File: config.mk
export PLATFORM = ihp-sg13g2
export DESIGN_NAME = io_bus_scheduler
export DESIGN_NICKNAME = d
export VERILOG_FILES = /design/src/rtl/io_bus_scheduler.sv
export SDC_FILE = /design/constraint.sdc
export NUM_CORES = 1
export LEC_CHECK = 0
export ABC_CLOCK_PERIOD_IN_PS = 1080
export BUFFER_PORTS_ARGS = -buffer_cell sg13g2_buf_2
export CAP_MARGIN = 15
export CELL_PAD_IN_SITES_DETAIL_PLACEMENT = 0
export CELL_PAD_IN_SITES_GLOBAL_PLACEMENT = 2
export CORE_ASPECT_RATIO = 0.9
export CORE_MARGIN = 25
export CORE_UTILIZATION = 34
export DETAILED_ROUTE_END_ITERATION = 12
export GPL_TIMING_DRIVEN = 0
export PLACE_DENSITY_LB_ADDON = 0.1
export SYNTH_ARGS = -nofsm -noshare
export SYNTH_HDL_FRONTEND = slang
export SYNTH_SLANG_ARGS = --single-unit
File: constraint.sdc
create_clock -name clk -period 1.08 [get_ports clk]
set_clock_uncertainty 0.2 [all_clocks]
set_input_delay 0.162 -clock clk [delete_from_list [all_inputs] [get_ports clk]]
set_output_delay 0.162 -clock clk [all_outputs]
set_load 0.03 [all_outputs]
File: src/rtl/io_bus_scheduler.sv
// Two-port (fetch / load-store) scheduler for the 8-bit pin bus, 32-bit accesses as LSB-first byte beats.
// Latency: write ack at cycle 5, read ack at cycle 9+TURN_CYCLES after the IDLE sample cycle.
// Backpressure: one access in flight, loser stays pending; `define IO_SCHED_ROUND_ROBIN_EN for round-robin arbitration.
module io_bus_scheduler #(
  parameter int TURN_CYCLES = 1
) (
  input  logic        clk,
  input  logic        rst,
  input  logic        f_req,
  input  logic [31:0] f_addr,
  output logic        f_ack,
  input  logic        d_req,
  input  logic        d_we,
  input  logic [31:0] d_addr,
  input  logic [31:0] d_wdata,
  output logic        d_ack,
  output logic [31:0] rdata,
  input  logic [7:0]  data_input,
  output logic [7:0]  address_out,
  output logic [7:0]  data_output,
  output logic [1:0]  bus_cmd,
  output logic        busy
);

  typedef enum logic [2:0] {IDLE, ADDR, TURN, READ, DONE} state_t;

  localparam logic [1:0] TURN_LAST = 2'(TURN_CYCLES - 1);

  state_t      state, state_nxt;
  logic [1:0]  beat, turn_cnt;
  logic        id_data, we_q;
  logic [31:0] addr_q, wdata_q, rdata_shadow;
  logic        grant_d, grant_any;

  assign grant_any = f_req | d_req;

`ifdef IO_SCHED_ROUND_ROBIN_EN
  // last_grant: 1 = data port was granted last, 0 = fetch
  logic last_grant;
  assign grant_d = d_req & (~f_req | ~last_grant);

  always_ff @(posedge clk) begin
    if (rst)
      last_grant <= 1'b0;
    else if (state == IDLE && grant_any)
      last_grant <= grant_d;
  end
`else
  assign grant_d = d_req;
`endif

  always_comb begin
    state_nxt = state;
    case (state)
      IDLE:    if (grant_any) state_nxt = ADDR;
      ADDR:    if (beat == 2'd3) state_nxt = we_q ? DONE : TURN;
      TURN:    if (turn_cnt == TURN_LAST) state_nxt = READ;
      READ:    if (beat == 2'd3) state_nxt = DONE;
      DONE:    state_nxt = IDLE;
      default: state_nxt = IDLE;
    endcase
  end

  always_comb begin
    address_out = 8'h00;
    data_output = 8'h00;
    bus_cmd     = 2'b00;
    f_ack       = 1'b0;
    d_ack       = 1'b0;
    case (state)
      ADDR: begin
        address_out = addr_q[{beat, 3'b000} +: 8];
        data_output = we_q ? wdata_q[{beat, 3'b000} +: 8] : 8'h00;
        bus_cmd     = we_q ? 2'b10 : 2'b01;
      end
      TURN: begin
        address_out = 8'hFF;
        bus_cmd     = 2'b01;
      end
      READ: bus_cmd = 2'b01;
      DONE: begin
        f_ack = ~id_data;
        d_ack = id_data;
      end
      default: ;
    endcase
  end

  assign busy = (state != IDLE);

  always_ff @(posedge clk) begin
    if (rst) begin
      state        <= IDLE;
      beat         <= 2'd0;
      turn_cnt     <= 2'd0;
      id_data      <= 1'b0;
      we_q         <= 1'b0;
      addr_q       <= 32'h0;
      wdata_q      <= 32'h0;
      rdata_shadow <= 32'h0;
      rdata        <= 32'h0;
    end else begin
      state <= state_nxt;
      if (state_nxt != state) begin
        beat     <= 2'd0;
        turn_cnt <= 2'd0;
      end else begin
        if (state == ADDR || state == READ) beat <= beat + 2'd1;
        if (state == TURN) turn_cnt <= turn_cnt + 2'd1;
      end

      if (state == IDLE && grant_any) begin
        id_data <= grant_d;
        addr_q  <= grant_d ? d_addr : f_addr;
        we_q    <= grant_d & d_we;
        wdata_q <= d_wdata;
      end

      // The last byte bypasses the shadow so rdata is already valid in DONE
      if (state == READ) begin
        rdata_shadow[{beat, 3'b000} +: 8] <= data_input;
        if (beat == 2'd3) rdata <= {data_input, rdata_shadow[23:0]};
      end
    end
  end

endmodule
# Word-level counts from Yosys, hierarchy flattened
# Index checks and enable logic that the tools add are counted.
# op_classes
addsub	3
n_eq_ne	6
shift	4
mux	15
bitwise_logic	3
n_reduce_logical	8
# op_table
operator	count
$shiftx A32 B6 Y8	2
$bwmux W32	1
$mux W32	1
$shift A8 B7 Y32 const A	1
$shiftx A8 B7 Y32	1
$mux W8	2
$pmux W8 S2	1
$mux W3	5
$pmux W3 S4	1
$neg A5 Y7	1
$eq A3 B2 Y1 const B	2
$add A2 B1 Y2 const B	2
$pmux W2 S2	1
$reduce_or A2 Y1	2
$eq A3 B1 Y1 const B	1
$eq A3 B3 Y1 const B	1
$logic_not A3 Y1	1
$ne A3 B3 Y1	1
$reduce_bool A3 Y1	1
$eq A2 B2 Y1 const B	1
$logic_not A2 Y1	1
$mux W1	2
$mux W2	1
$reduce_and A2 Y1	1
other kinds (5)	5
# word_totals
register_bits	137
input_bits	109
output_inout_bits	53
word_cells	48

# Longest topological paths before layout
# Gate-level depths: netlist (run 1).
# depth
depth_word	5
mapped_depth	8
ltp_nobuf	4

# Least setup slack after synthesis (run 1)
# OpenSTA, ideal clock, no wires.
# synth_path
path_type	reg2out
startpoint	register state[0]
endpoint	output data_output[0]
t_arrival_ns	0.954
required_time_ns	0.718
path_slack_ns	-0.236
path_stages_with_launch	7
n_path_buf	3
path_cell_list	dfrbpq_1 -> buf_4 -> nor2b_1 -> buf_4 -> and3_1 -> buf_2 -> and2_1
# synth_via
elab_chain_len	2
# synth_lines
element	line	text
start, declared	29	state_t state, state_nxt;
start signal, assigned	103	state <= state_nxt;
$eq A3 B1 Y1	70	case (state)
$mux W8	70	
end, declared	20	output logic [7:0] data_output,
# No other way between the ends.

# Final worst setup path (run 1)
# Ends and elaborated chain as after synthesis.

==> metrics.log, run 1 <==
INFO  metric gr-usage-metal3 = 0.1480
INFO  metric switch_share = 0.1815
INFO  metric power_per_cell_area = just under 700 nW/um^2
INFO  metric worst_path_dominant_cell_family = buffers and inverters
INFO  metric drv.max_cap_violation_count = 0
INFO  metric globalRoutemetal2Util = 0.1920
INFO  metric hold_class = in2reg
INFO  metric slew_headroom = 0.8774
INFO  metric dieArea = about 58000 um^2
INFO  metric drt_first_pass_iters = 4
INFO  metric maximum_net_fanout_on_the_critical_path = 8
INFO  metric critical_path_required = 720 ps
INFO  metric htree_num_levels = 5
INFO  metric synthFlopType = dfrbpq_1
INFO  metric finalSetupViolations = 149
INFO  metric tritoncts.num_buffers = 49
INFO  metric drt_wl_total = about 38 mm
INFO  metric worst_ir_drop_vdd = approximately 11000 uV
INFO  metric grt.overflow.total = 0
INFO  metric layout.cells.most_common_list = buf_2, tiehi, dfrbpq_1
INFO  metric final_design_utilization = 0.6216
INFO  metric mostFrequentLayoutCell = buf_2
INFO  metric yosys_warnings = 1
INFO  metric clk_root_buffer_cell = buf_8
INFO  metric final_area = 22210 um^2
INFO  metric drt-vias-per-instance = between 5 and 6
INFO  metric dieHeight = 231.7 um
INFO  metric placement_rows = 47
INFO  metric p_sw = 0.002745 W
INFO  metric synth.distinct_cells = 33
INFO  metric hpwlAfterDp = between 20 and 30 mm
INFO  metric crit_path_start_kind = register
INFO  metric power.static_leakage = ~1100 nW
INFO  metric place.detailed.instances = 987
INFO  metric pins_over_their_fanout_limit = 1
INFO  metric path_buf_inv = 5
INFO  metric grt_util_metal4 = 0.0005102
INFO  metric synthesis.instances = 640
INFO  metric min_period = 1656 ps
INFO  metric rsz0062_at_grt = true
INFO  metric crit_path_cells = buf_8 -> buf_16 -> nor2b_2 -> and3_1 -> buf_8 -> buf_16 -> and2_2 -> buf_8
INFO  metric cts_tree = built
INFO  metric cpMostUsedCell = buf_8
INFO  metric groute.usage.overall = 0.08423
INFO  metric outcome = finished, violations left
INFO  metric min_period_over_period = 1.533
INFO  metric portBuffers = around 160
INFO  metric worst_ep_arrival_time = 1290 ps
INFO  metric post-route-worst-setup-slack = -575.7 ps
INFO  metric route.vias.total = 6400
INFO  metric power_frac_comb = 0.137
INFO  metric syn_area_per_cell = 19.48 um^2
INFO  metric synth_area = 12470 um^2
INFO  metric route.antenna.remaining_nets = 0
INFO  metric clk_pwr_share = 0.412
INFO  metric tightest_slew = around 300 ps
INFO  metric synth.yosys.seq_area_share = 0.5068
INFO  metric drcViolationCount = 0
INFO  metric initial_core_util = 0.3490
INFO  metric power.share.sequential = 0.451
INFO  metric cts-root-to-sink-buffers = 3
INFO  metric path_class = reg2out
INFO  metric antennaDiodeCount = 0
INFO  metric placed_standard_cell_area = 15860 um^2
INFO  metric critical-path-max-stage-delay = roughly 190 ps
INFO  metric endpoint_kind = output port
INFO  metric synthesis_to_layout_area_growth = 78.10%
INFO  metric ios = 162
INFO  metric final-instance-count-excl-fill = 1192
INFO  metric postSynthRegisterBits = 129
INFO  metric internal_power = 0.01238 W
INFO  metric clkSlewWorstSetupHoldPaths = 30 ps
INFO  metric grt_antenna_before_repair = 0
INFO  metric largest_net_degree_at_the_start_of_global_routing = 17
INFO  metric slowest_stage = dfrbpq_2
INFO  metric gpl.final_weighted_congestion = 0.5578
INFO  metric count_of_pins_over_their_slew_limit = 0
INFO  metric clk-insertion-delay-late = 370 ps
INFO  metric violations = fanout limit, setup timing
INFO  metric tapcell.inserted = 0
INFO  metric hold_viol_final = 0
INFO  metric grt_pass1_wl = 55.14 mm
INFO  metric grt-busiest-layer = Metal2
INFO  metric fp.dieW = between 200 and 300 um
INFO  metric drive_gt1_frac = 0.4044
INFO  metric core-area = approximately 36000 um^2
INFO  metric nets = 1300
INFO  metric timing.fmax = 604.0 MHz
INFO  metric wl_per_cell = around 32 um
INFO  metric tritoncts_num_sinks = 129
INFO  metric place_worst_setup_slack = -863.8 ps
INFO  metric first_global_vias = between 7000 and 8000
INFO  metric dr.first_iter.drc_count = approximately 270
## state kept, by name (all words and copies together), names as in the netlist
register      flops
id_data           1
addr_q           32
rdata            32
wdata_q          32
turn_cnt          2
we_q              1
rdata_shadow     24
beat              2
state             3
## layer usage
layer / up-vias / wire [um]
Metal1: 3374 / -
Metal2: 2956 / 19650
Metal3: 68 / 17670
Metal4: 2 / 341
Metal5: - / 27
## final timing paths
kind / start / end / slack (ps) / cells after the start
worst min-delay path: rst / rdata_shadow[14] / 30 / 4
worst min register to register: addr_q[22] / addr_q[22] / 90 / 2
worst max-delay path: state[0] / data_output[0] / -580 / 8
worst max register to register: state[1] / wdata_q[26] / -560 / 14
## power groups by stage
stage                     Clock, W  Combinational (W)  Sequential (W)
final                      0.00623            0.00207         0.00683
after global routing       0.00653            0.00220         0.00684
after CTS                  0.00628            0.00194         0.00682
after detailed placement         0            0.00123         0.00687
after global placement           0            0.00114         0.00686
after floorplan                  0           0.000801         0.00682
## stage by stage
step           total power, W  hold slack (ps)  TNS, ps
6_report              0.01513            25.64   -59000
5_1_grt               0.01558            21.17   -68200
4_1_cts               0.01504            6.178   -59920
3_5_place_dp         0.008092            81.35   -86360
3_3_place_gp         0.008006            81.20   -29880
2_1_floorplan        0.007623            64.05    -5072
## worst reg2reg max path, stage by stage (launching register included)
cell and delay (ps):
dfrbpq_2 190, buf_8 80, nor3_2 120, buf_8 110, buf_8 70, buf_8 60, buf_8 60, buf_8 60
buf_16 70, buf_16 70, buf_16 70, buf_16 70, buf_16 70, nand3_1 110, a21oi_1 100
## layout make-up
type | count | area, um^2
clock inverter | 1 | 5.443
clock buffer | 51 | 1519
inverter | 7 | 52.62
multi-input combinational | 435 | 6078
buffer | 62 | 1187
tie | 129 | 936.2
sequential | 129 | 6332
timing repair buffer | 378 | 6100
fill | 1690 | 13520
## cells in the mapped netlist (all sizes together) (3+ instances only)
| cell type | n | area share |
|---|---|---|
| buf | 68 | 0.069 |
| dfrbpq | 129 | 0.51 |
| nand3 | 34 | 0.025 |
| nor3 | 72 | 0.053 |
| nand2b | 3 | 0.0022 |
| a21oi | 77 | 0.056 |
| mux2 | 89 | 0.13 |
| mux4 | 16 | 0.049 |
| nor2b | 67 | 0.049 |
| inv | 7 | 0.0032 |
| and2 | 10 | 0.0073 |
| nand2 | 4 | 0.0023 |
| nor2 | 13 | 0.0079 |
| o21ai | 36 | 0.026 |
## logic make-up after synthesis
logic type	share of synthesized area
AND/OR/NAND/NOR	0.1544
buffers and inverters	0.07231
flip-flops	0.5068
multiplexers	0.1784
other	0.0005820
AO/OA/AOI/OAI	0.08642
XOR/XNOR	0.001164
## repair_timing
item | CTS | global route
gates cloned | 0 | 0
resized for setup | 244 | 112
setup buffers | 31 | 22
endpoints found under the setup margin | 153 | 170
pin swaps | 55 | 34
hold buffers | 109 | 0
endpoints found under the hold margin | 106 | 0
Note: power is estimated with default switching activity, not from simulation.
==> run 2: changes to the inputs <==
--- a/config.mk
+++ b/config.mk
@@ -5,6 +5,7 @@
 export SDC_FILE = /design/constraint.sdc
 export NUM_CORES = 1
 export LEC_CHECK = 0
+export ABC_AREA = 1
 export ABC_CLOCK_PERIOD_IN_PS = 1080
 export BUFFER_PORTS_ARGS = -buffer_cell sg13g2_buf_2
 export CAP_MARGIN = 15
@@ -12,7 +13,8 @@
 export CELL_PAD_IN_SITES_GLOBAL_PLACEMENT = 2
 export CORE_ASPECT_RATIO = 0.9
 export CORE_MARGIN = 25
-export CORE_UTILIZATION = 34
+export CORE_UTILIZATION = 33
+export CTS_BUF_LIST = sg13g2_buf_4
 export DETAILED_ROUTE_END_ITERATION = 12
 export GPL_TIMING_DRIVEN = 0
 export PLACE_DENSITY_LB_ADDON = 0.1
==> constraint.sdc (replaced) <==
create_clock -name clk -period 1.08 [get_ports clk]
set_clock_uncertainty 0.2 [all_clocks]
set_input_delay 0.162 -clock clk [delete_from_list [all_inputs] [get_ports clk]]
set_output_delay 0.162 -clock clk [all_outputs]
set_load 0.05 [all_outputs]
==> run 2 against run 1 <==
  * The flow still finishes with violations (fanout limit, setup timing)
  * Fmax decreased by 1.6%
  * Register-to-register slack got worse by 30 ps
  * Combinational power decreased by 5%
  * Clock-buffer cell count decreased by 2
  * Largest power group unchanged
  * Sequential share of layout area increased by 1.6 points
  * Final cell count increased by 8.9%
  * Highest routed layer is now Metal4
==> metrics.log, run 2 <==
INFO  metric outcome = finished, violations left
INFO  metric violations = fanout limit, setup timing
INFO  metric rsz0062_at_grt = true
INFO  metric switch_share = 0.1889 (+0.007482)
INFO  metric cts-root-to-sink-buffers = 3 (unchanged)
INFO  metric hpwlAfterDp = 25.47 mm (-7.6%)
INFO  metric yosys.area.top_type_share = 0.5276 (+0.02084)
INFO  metric drv.max_cap_violation_count = 0 (unchanged)
INFO  metric tapcell.inserted = 0 (unchanged)
INFO  metric slew_headroom = 0.8795 (+0.002145)
INFO  metric antennaDiodeCount = 0 (unchanged)
INFO  metric synth_area = 11980 um^2 (-3.9%)
INFO  metric post-route-worst-setup-slack = -602.6 ps (-26.94 ps)
INFO  metric route.vias.total = 6550 (+2.3%)
INFO  metric ios = 162 (unchanged)
INFO  metric tritoncts.num_buffers = 49 (unchanged)
INFO  metric postSynthRegisterBits = 129 (unchanged)
INFO  metric drive_gt1_frac = 0.4438 (+0.03940)
INFO  metric power.share.sequential = 0.581 (+0.130)
INFO  metric synthFlopType = dfrbpq_1
INFO  metric place_worst_setup_slack = -665.2 ps (+198.6 ps)
INFO  metric p_sw = 0.002230 W (-19%)
INFO  metric syn_area_per_cell = 16.71 um^2 (-14%)
INFO  metric power_per_cell_area = 556.4 nW/um^2 (-18%)
INFO  metric wl_per_cell = 27.43 um (-13%)
INFO  metric power.static_leakage = 1115 nW (+1.2%)
INFO  metric metal4RoutedLength = 407 um (+19%)
INFO  metric ranking_of_synthesized_cells_by_area = dfrbpq_1, a21oi_1, nor3_2
INFO  metric placement_rows = 47 (unchanged)
INFO  metric largest_net_degree_at_the_start_of_global_routing = 17 (unchanged)
INFO  metric clk_pwr_share = 0.252 (-0.160)
INFO  metric yosys.cell_count.top_type = dfrbpq_1
INFO  metric pins_over_their_fanout_limit = 1 (unchanged)
INFO  metric dieArea = 57880 um^2 (-0.82%)
INFO  metric dr.first_iter.drc_count = 219 (-20%)
INFO  metric yosys_warnings = 1 (unchanged)
INFO  metric drt_wl_total = 35.61 mm (-5.5%)
INFO  metric power_frac_comb = 0.167 (+0.030)
INFO  metric crit_path_start_kind = register
INFO  metric worst_ep_arrival_time = 1320 ps (+30 ps)
INFO  metric biggestRegsByFlops = addr_q (32), rdata (32), wdata_q (32)
INFO  metric clkSlewWorstSetupHoldPaths = 40 ps (about the same)
INFO  metric synthesis.instances = 717 (+12%)
INFO  metric hold_class = in2reg
INFO  metric cts_tree = built
INFO  metric route.metal3.wl = 15.17 mm (-14%)
INFO  metric count_of_pins_over_their_slew_limit = 0 (unchanged)
INFO  metric drcViolationCount = 0 (unchanged)
INFO  metric first_global_vias = 7098 (-2.6%)
INFO  metric finalSetupViolations = 150 (+0.67%)
INFO  metric drt_first_pass_iters = 4 (unchanged)
INFO  metric critical_path_required = 720 ps (about the same)
INFO  metric min_period_over_period = 1.558 (+0.02494)
INFO  metric endpoint_kind = output port
INFO  metric grt_antenna_before_repair = 0 (unchanged)
INFO  metric mostFrequentLayoutCell = tiehi
INFO  metric synth.top_cells.by_count = dfrbpq_1, nor2_1, a21oi_1, o21ai_1, nor3_2
INFO  metric wl_metal2 = 20.03 mm (+2.0%)
INFO  metric tritoncts_num_sinks = 129 (unchanged)
INFO  metric tightest_slew = 302.1 ps (-5.379 ps)
INFO  metric dieHeight = 230.7 um (-0.41%)
INFO  metric filler_cell_count = 1877 (+11%)
INFO  metric path_class = reg2out
INFO  metric timing.fmax = 594.3 MHz (-1.6%)
INFO  metric synthesis_to_layout_area_growth = 77.10%
INFO  metric route.antenna.remaining_nets = 0 (unchanged)
INFO  metric grt.overflow.total = 0 (unchanged)
INFO  metric core-area = 35560 um^2 (-0.48%)
INFO  metric hold_viol_final = 0 (unchanged)
INFO  metric min_period = 1683 ps (+26.93 ps)
INFO  metric maximum_net_fanout_on_the_critical_path = 8 (unchanged)
INFO  metric synth_largest_area_cell = dfrbpq_1
INFO  metric layout.cells.most_common_list = tiehi, buf_2, dlygate4sd3_1
INFO  metric portBuffers = 159 (unchanged)
INFO  metric internal_power = 0.009572 W (-23%)
INFO  metric synth.yosys.seq_area_share = 0.5276 (+0.02084)
INFO  metric nets = 1406 (+8.2%)
INFO  metric final_area = 21210 um^2 (-4.5%)
INFO  metric htree_num_levels = 5 (unchanged)
INFO  metric totalPowerFinal = 0.01180 W (-22%)
INFO  metric fin_worst_hold_slack = 78.15 ps (+52.51 ps)
INFO  metric grt_pass1_wl = 52.30 mm (-5.1%)
INFO  metric clk_root_buffer_cell = buf_4
INFO  metric final_design_utilization = 0.5966 (-0.02503)
INFO  metric fp.dieW = 250.8 um (-0.41%)
INFO  metric clk-insertion-delay-late = 380 ps (about the same)
INFO  metric synth.distinct_cells = 27 (-18%)
INFO  metric groute.usage.overall = 0.07993 (-0.004300)
INFO  metric initial_core_util = 0.3369 (-0.01215)
INFO  metric drt-vias-per-instance = 5.046 (-6.0%)
INFO  metric gpl.final_weighted_congestion = 0.5419 (-2.9%)
INFO  metric placed_standard_cell_area = 15090 um^2 (-4.8%)
INFO  metric worst_ir_drop_vdd = 7204 uV (-35%)
-- run 2: changes by cell type in the layout (fill, tap and decap cells not counted), sizes merged, moves of 10 or more --
cell	delta
inv	+43
and2	-10
o21ai	+29
nand2	+37
nor2	+110
nand3	-31
mux2	-89
a22oi	+23
mux4	-16
nor2b	-24
a21oi	+41
buf	+12
-- run 2: worst paths after layout --
kind | from | end | slack, ps | depth (start not counted)
min | d_req | addr_q[25] | 80 | 5
max reg2reg | state[0] | wdata_q[25] | -590 | 15
max | beat[0] | address_out[5] | -600 | 9
min reg2reg | wdata_q[20] | wdata_q[20] | 90 | 2
-- run 2: critical path, stage by stage, from the launching register on --
cell and delay (ps):
dfrbpq_2 230, inv_4 40, nor2_2 120, buf_8 120
buf_16 80, a22oi_1 100, nand2_1 60, nand2_1 60
nand2_2 40, buf_8 90
-- run 2: cells by family (layout without fill, tap and decap cells) --
kind of cell	Yosys count	after routing	share of synthesized area
AND/OR/NAND/NOR	275	275	0.2209
buffers and inverters	100	553	0.08468
XOR/XNOR	4	4	0.004847
other	1	129	0.0006059
flip-flops	129	129	0.5276
AO/OA/AOI/OAI	208	208	0.1614
-- run 2: stage by stage --
stage               TNS [ps]  std cells
floorplan             -12310        845
global placement      -28640       1004
detailed placement    -64150       1056
CTS                   -54650       1263
global route          -89480       1298
finish                -77200       1298
-- run 2: repair_timing --
item / 4_1_cts / 5_1_grt
resized for setup: 227 / 209
pin swaps: 42 / 31
hold endpoints to repair: 97 / 0
setup endpoints to repair: 179 / 182
cloned: 0 / 0
hold buffers: 108 / 0
setup buffers: 48 / 55
-- run 2: final cells by class --
type                    count  area, um^2  area share
clock inverters             3       16.33   0.0007698
plain buffers              47       923.5     0.04353
clock buffers              49       711.2     0.03353
inverters                  48       381.0     0.01796
repair buffers            406        6606      0.3114
multi-input cells         487        5254      0.2477
flip-flops and latches    129        6385      0.3010
tie cells                 129       936.2     0.04413
-- run 2: layer usage --
metal   share of wire  GRT usage
Metal5              0          0
Metal4          0.011  0.0008818
Metal3           0.43     0.1291
Metal2           0.56     0.1956
-- run 2: power by group through the flow --
stage,registers (W),clock network [W],logic (W)
finish,0.00686,0.00298,0.00197
global route,0.00687,0.00328,0.00211
CTS,0.00685,0.00303,0.00173
detailed placement,0.00692,0,0.00103
global placement,0.00692,0,0.000972
floorplan,0.00689,0,0.000614
==> run 3: changes to the inputs <==
--- a/config.mk
+++ b/config.mk
@@ -17,7 +17,7 @@
 export CTS_BUF_LIST = sg13g2_buf_4
 export DETAILED_ROUTE_END_ITERATION = 12
 export GPL_TIMING_DRIVEN = 0
-export PLACE_DENSITY_LB_ADDON = 0.1
+export PLACE_DENSITY = 0.85
 export SYNTH_ARGS = -nofsm -noshare
 export SYNTH_HDL_FRONTEND = slang
 export SYNTH_SLANG_ARGS = --single-unit
==> run 3 against run 2 <==
  * The run still ends with fanout limit, setup timing unresolved
  * Fmax decreased by 1.1%
  * Clock-buffer cell count unchanged
  * Routed wire length decreased by 3.4%
  * Worst hold slack improved by 0.78 ps
  * Flip-flop and latch count unchanged
  * Setup slack got worse by 18 ps
  * Die area unchanged
  * Via count decreased by 1.3%
  * Total power decreased by 1.3%
==> metrics.log, run 3 (synthesis gave the netlist of run 2 again) <==
INFO  metric worst_ep_arrival_time = 1340 ps (+20 ps)
INFO  metric count_of_pins_over_their_slew_limit = 0 (unchanged)
INFO  metric tightest_slew = 303.6 ps (+1.528 ps)
INFO  metric path_class = reg2out
INFO  metric portBuffers = 159 (unchanged)
INFO  metric gpl.final_weighted_congestion = 0.5472 (+0.98%)
INFO  metric register_area = 6352 um^2 (-0.51%)
INFO  metric ios = 162 (unchanged)
INFO  metric drcViolationCount = 0 (unchanged)
INFO  metric min_delay_path_depth = 5 (unchanged)
INFO  metric htree_num_levels = 5 (unchanged)
INFO  metric tritoncts.num_buffers = 49 (unchanged)
INFO  metric first_global_vias = 6941 (-2.2%)
INFO  metric cts-root-to-sink-buffers = 3 (unchanged)
INFO  metric maximum_net_fanout_on_the_critical_path = 8 (unchanged)
INFO  metric rr_startpoint = state[0]
INFO  metric cts_tree = built
INFO  metric synthesis_to_layout_area_growth = 68.98%
INFO  metric clk-insertion-delay-late = 380 ps (about the same)
INFO  metric antennaDiodeCount = 0 (unchanged)
INFO  metric crit-reg2reg-capture = wdata_q[24]
INFO  metric critical_path_required = 720 ps (about the same)
INFO  metric min_period_over_period = 1.575 (+0.01702)
INFO  metric drv.max_cap_violation_count = 0 (unchanged)
INFO  metric multiInputGateArea = 5215 um^2 (-0.76%)
INFO  metric mostFrequentLayoutCell = buf_2
INFO  metric groute.usage.overall = 0.07736 (-0.002572)
INFO  metric dr.first_iter.drc_count = 269 (+23%)
INFO  metric r2r.worst_path.cells = 12 (-3)
INFO  metric drive_gt1_frac = 0.4208 (-0.02300)
INFO  metric grt.overflow.total = 0 (unchanged)
INFO  metric hp-start = rst
INFO  metric outcome = finished, violations left
INFO  metric endpoint_kind = output port
INFO  metric violations = fanout limit, setup timing
INFO  metric grt_pass1_wl = 50.62 mm (-3.2%)
INFO  metric filler_cell_count = 1879 (+0.11%)
INFO  metric wl_per_cell = 27.25 um (-0.68%)
INFO  metric crit_path_start_kind = register
INFO  metric dieArea = 57880 um^2 (unchanged)
INFO  metric hold_path_end = beat[0]
INFO  metric tritoncts_num_sinks = 129 (unchanged)
INFO  metric clkSlewWorstSetupHoldPaths = 40 ps (about the same)
INFO  metric placement_rows = 47 (unchanged)
INFO  metric route.antenna.remaining_nets = 0 (unchanged)
INFO  metric drt-vias-per-instance = 5.124 (+1.5%)
INFO  metric reg2reg_setup_slack = -550 ps (+40 ps)
INFO  metric drt_wl_total = 34.39 mm (-3.4%)
INFO  metric timing.setup.tns = -56670 ps (+20530 ps)
INFO  metric largest_net_degree_at_the_start_of_global_routing = 17 (unchanged)
INFO  metric totalPowerFinal = 0.01165 W (-1.3%)
INFO  metric hpwlAfterDp = 24.58 mm (-3.5%)
INFO  metric power_per_cell_area = 575.3 nW/um^2 (+3.4%)
INFO  metric biggestRegsByFlops = addr_q (32), rdata (32), wdata_q (32)
INFO  metric hold_class = in2reg
INFO  metric clk_root_buffer_cell = buf_4
INFO  metric tapcell.inserted = 0 (unchanged)
INFO  metric post-route-worst-setup-slack = -621.0 ps (-18.39 ps)
INFO  metric slew_headroom = 0.8789 (about the same)
INFO  metric worst_ir_drop_vdd = 11650 uV (+62%)
INFO  metric route.vias.total = 6466 (-1.3%)
INFO  metric drt_first_pass_iters = 4 (unchanged)
INFO  metric dieHeight = 230.7 um (unchanged)
INFO  metric grt_antenna_before_repair = 0 (unchanged)
INFO  metric hold_viol_final = 0 (unchanged)
INFO  metric timing.fmax = 587.9 MHz (-1.1%)
INFO  metric finalSetupViolations = 150 (unchanged)
INFO  metric layout.cells.most_common_list = buf_2, tiehi, dfrbpq_1
INFO  metric power.static_leakage = 1159 nW (+4.0%)
INFO  metric fp.dieW = 250.8 um (unchanged)
INFO  metric nets = 1370 (-2.6%)
INFO  metric initial_core_util = 0.3369 (unchanged)
INFO  metric pins_over_their_fanout_limit = 1 (unchanged)
INFO  metric core-area = 35560 um^2 (unchanged)
INFO  metric rsz0062_at_grt = true
INFO  metric min_period = 1701 ps (+18.39 ps)
## run 3: changes by cell type in the layout (fill, tap and decap cells not counted), sizes merged
cell,change
dlygate4sd3,+2
buf,-38
## run 3: final cells by class
| cell class | instances | area share |
|---|---|---|
| clock buffers | 49 | 0.03514 |
| plain buffers | 50 | 0.04455 |
| clock inverters | 3 | 0.0008067 |
| inverters | 48 | 0.01748 |
| flip-flops and latches | 129 | 0.3138 |
| tie cells | 129 | 0.04625 |
| multi-input cells | 487 | 0.2576 |
| repair buffers | 367 | 0.2843 |
## run 3: metal layers
metal / global-route usage / part of all wire / vias to the layer above / wire, um
Metal2: 0.1858 / 0.53 / 2887 / 18360
Metal3: 0.1264 / 0.44 / 98 / 15070
Metal4: 0.002572 / 0.027 / 2 / 937
Metal5: 0 / 0.00064 / - / 22
Metal1: - / - / 3479 / -
## run 3: worst max path at each step
stage | startpoint | to | slack, ps
6_report | state[0] | data_output[1] | -620
2_1_floorplan | state[0] | data_output[0] | -170
3_3_place_gp | state[0] | data_output[6] | -340
5_1_grt | state[0] | data_output[1] | -740
4_1_cts | beat[1] | data_output[1] | -600
3_5_place_dp | rst | wdata_q[24] | -740
## run 3: report_power, final
group	internal [W]	total (W)	switching [W]
Combinational	0.00106	0.00184	0.000779
Sequential	0.00676	0.00686	0.0000984
Clock	0.00166	0.00295	0.00129
## run 3: timing repair
action	CTS	global route
resized for setup	265	64
hold buffers	110	0
endpoints found under the hold margin	97	0
pin swaps	32	22
setup endpoints to repair	179	182
setup buffers	47	15
cloned	0	0
## run 3: through the flow
step / worst slack (ps) / cells / instance area [um^2] / hold WS [ps] / utilization
3_5_place_dp: -735.8 / 1056 / 15090 / 79.05 / 0.4245
4_1_cts: -598.2 / 1261 / 19820 / 66.63 / 0.5573
3_3_place_gp: -343.6 / 1004 / 14720 / 78.28 / 0.4138
5_1_grt: -742.4 / 1262 / 20240 / 88.74 / 0.5692
6_report: -621.0 / 1262 / 20240 / 78.93 / 0.5692
2_1_floorplan: -170.4 / 845 / 13270 / 66.08 / -
## run 3: critical path: stages, from the launching register on
cell	delay, ps
dfrbpq_1	190
buf_8	80
inv_8	20
nor3_2	130
buf_8	110
nand2_2	70
buf_8	110
a21oi_2	100
buf_8	120
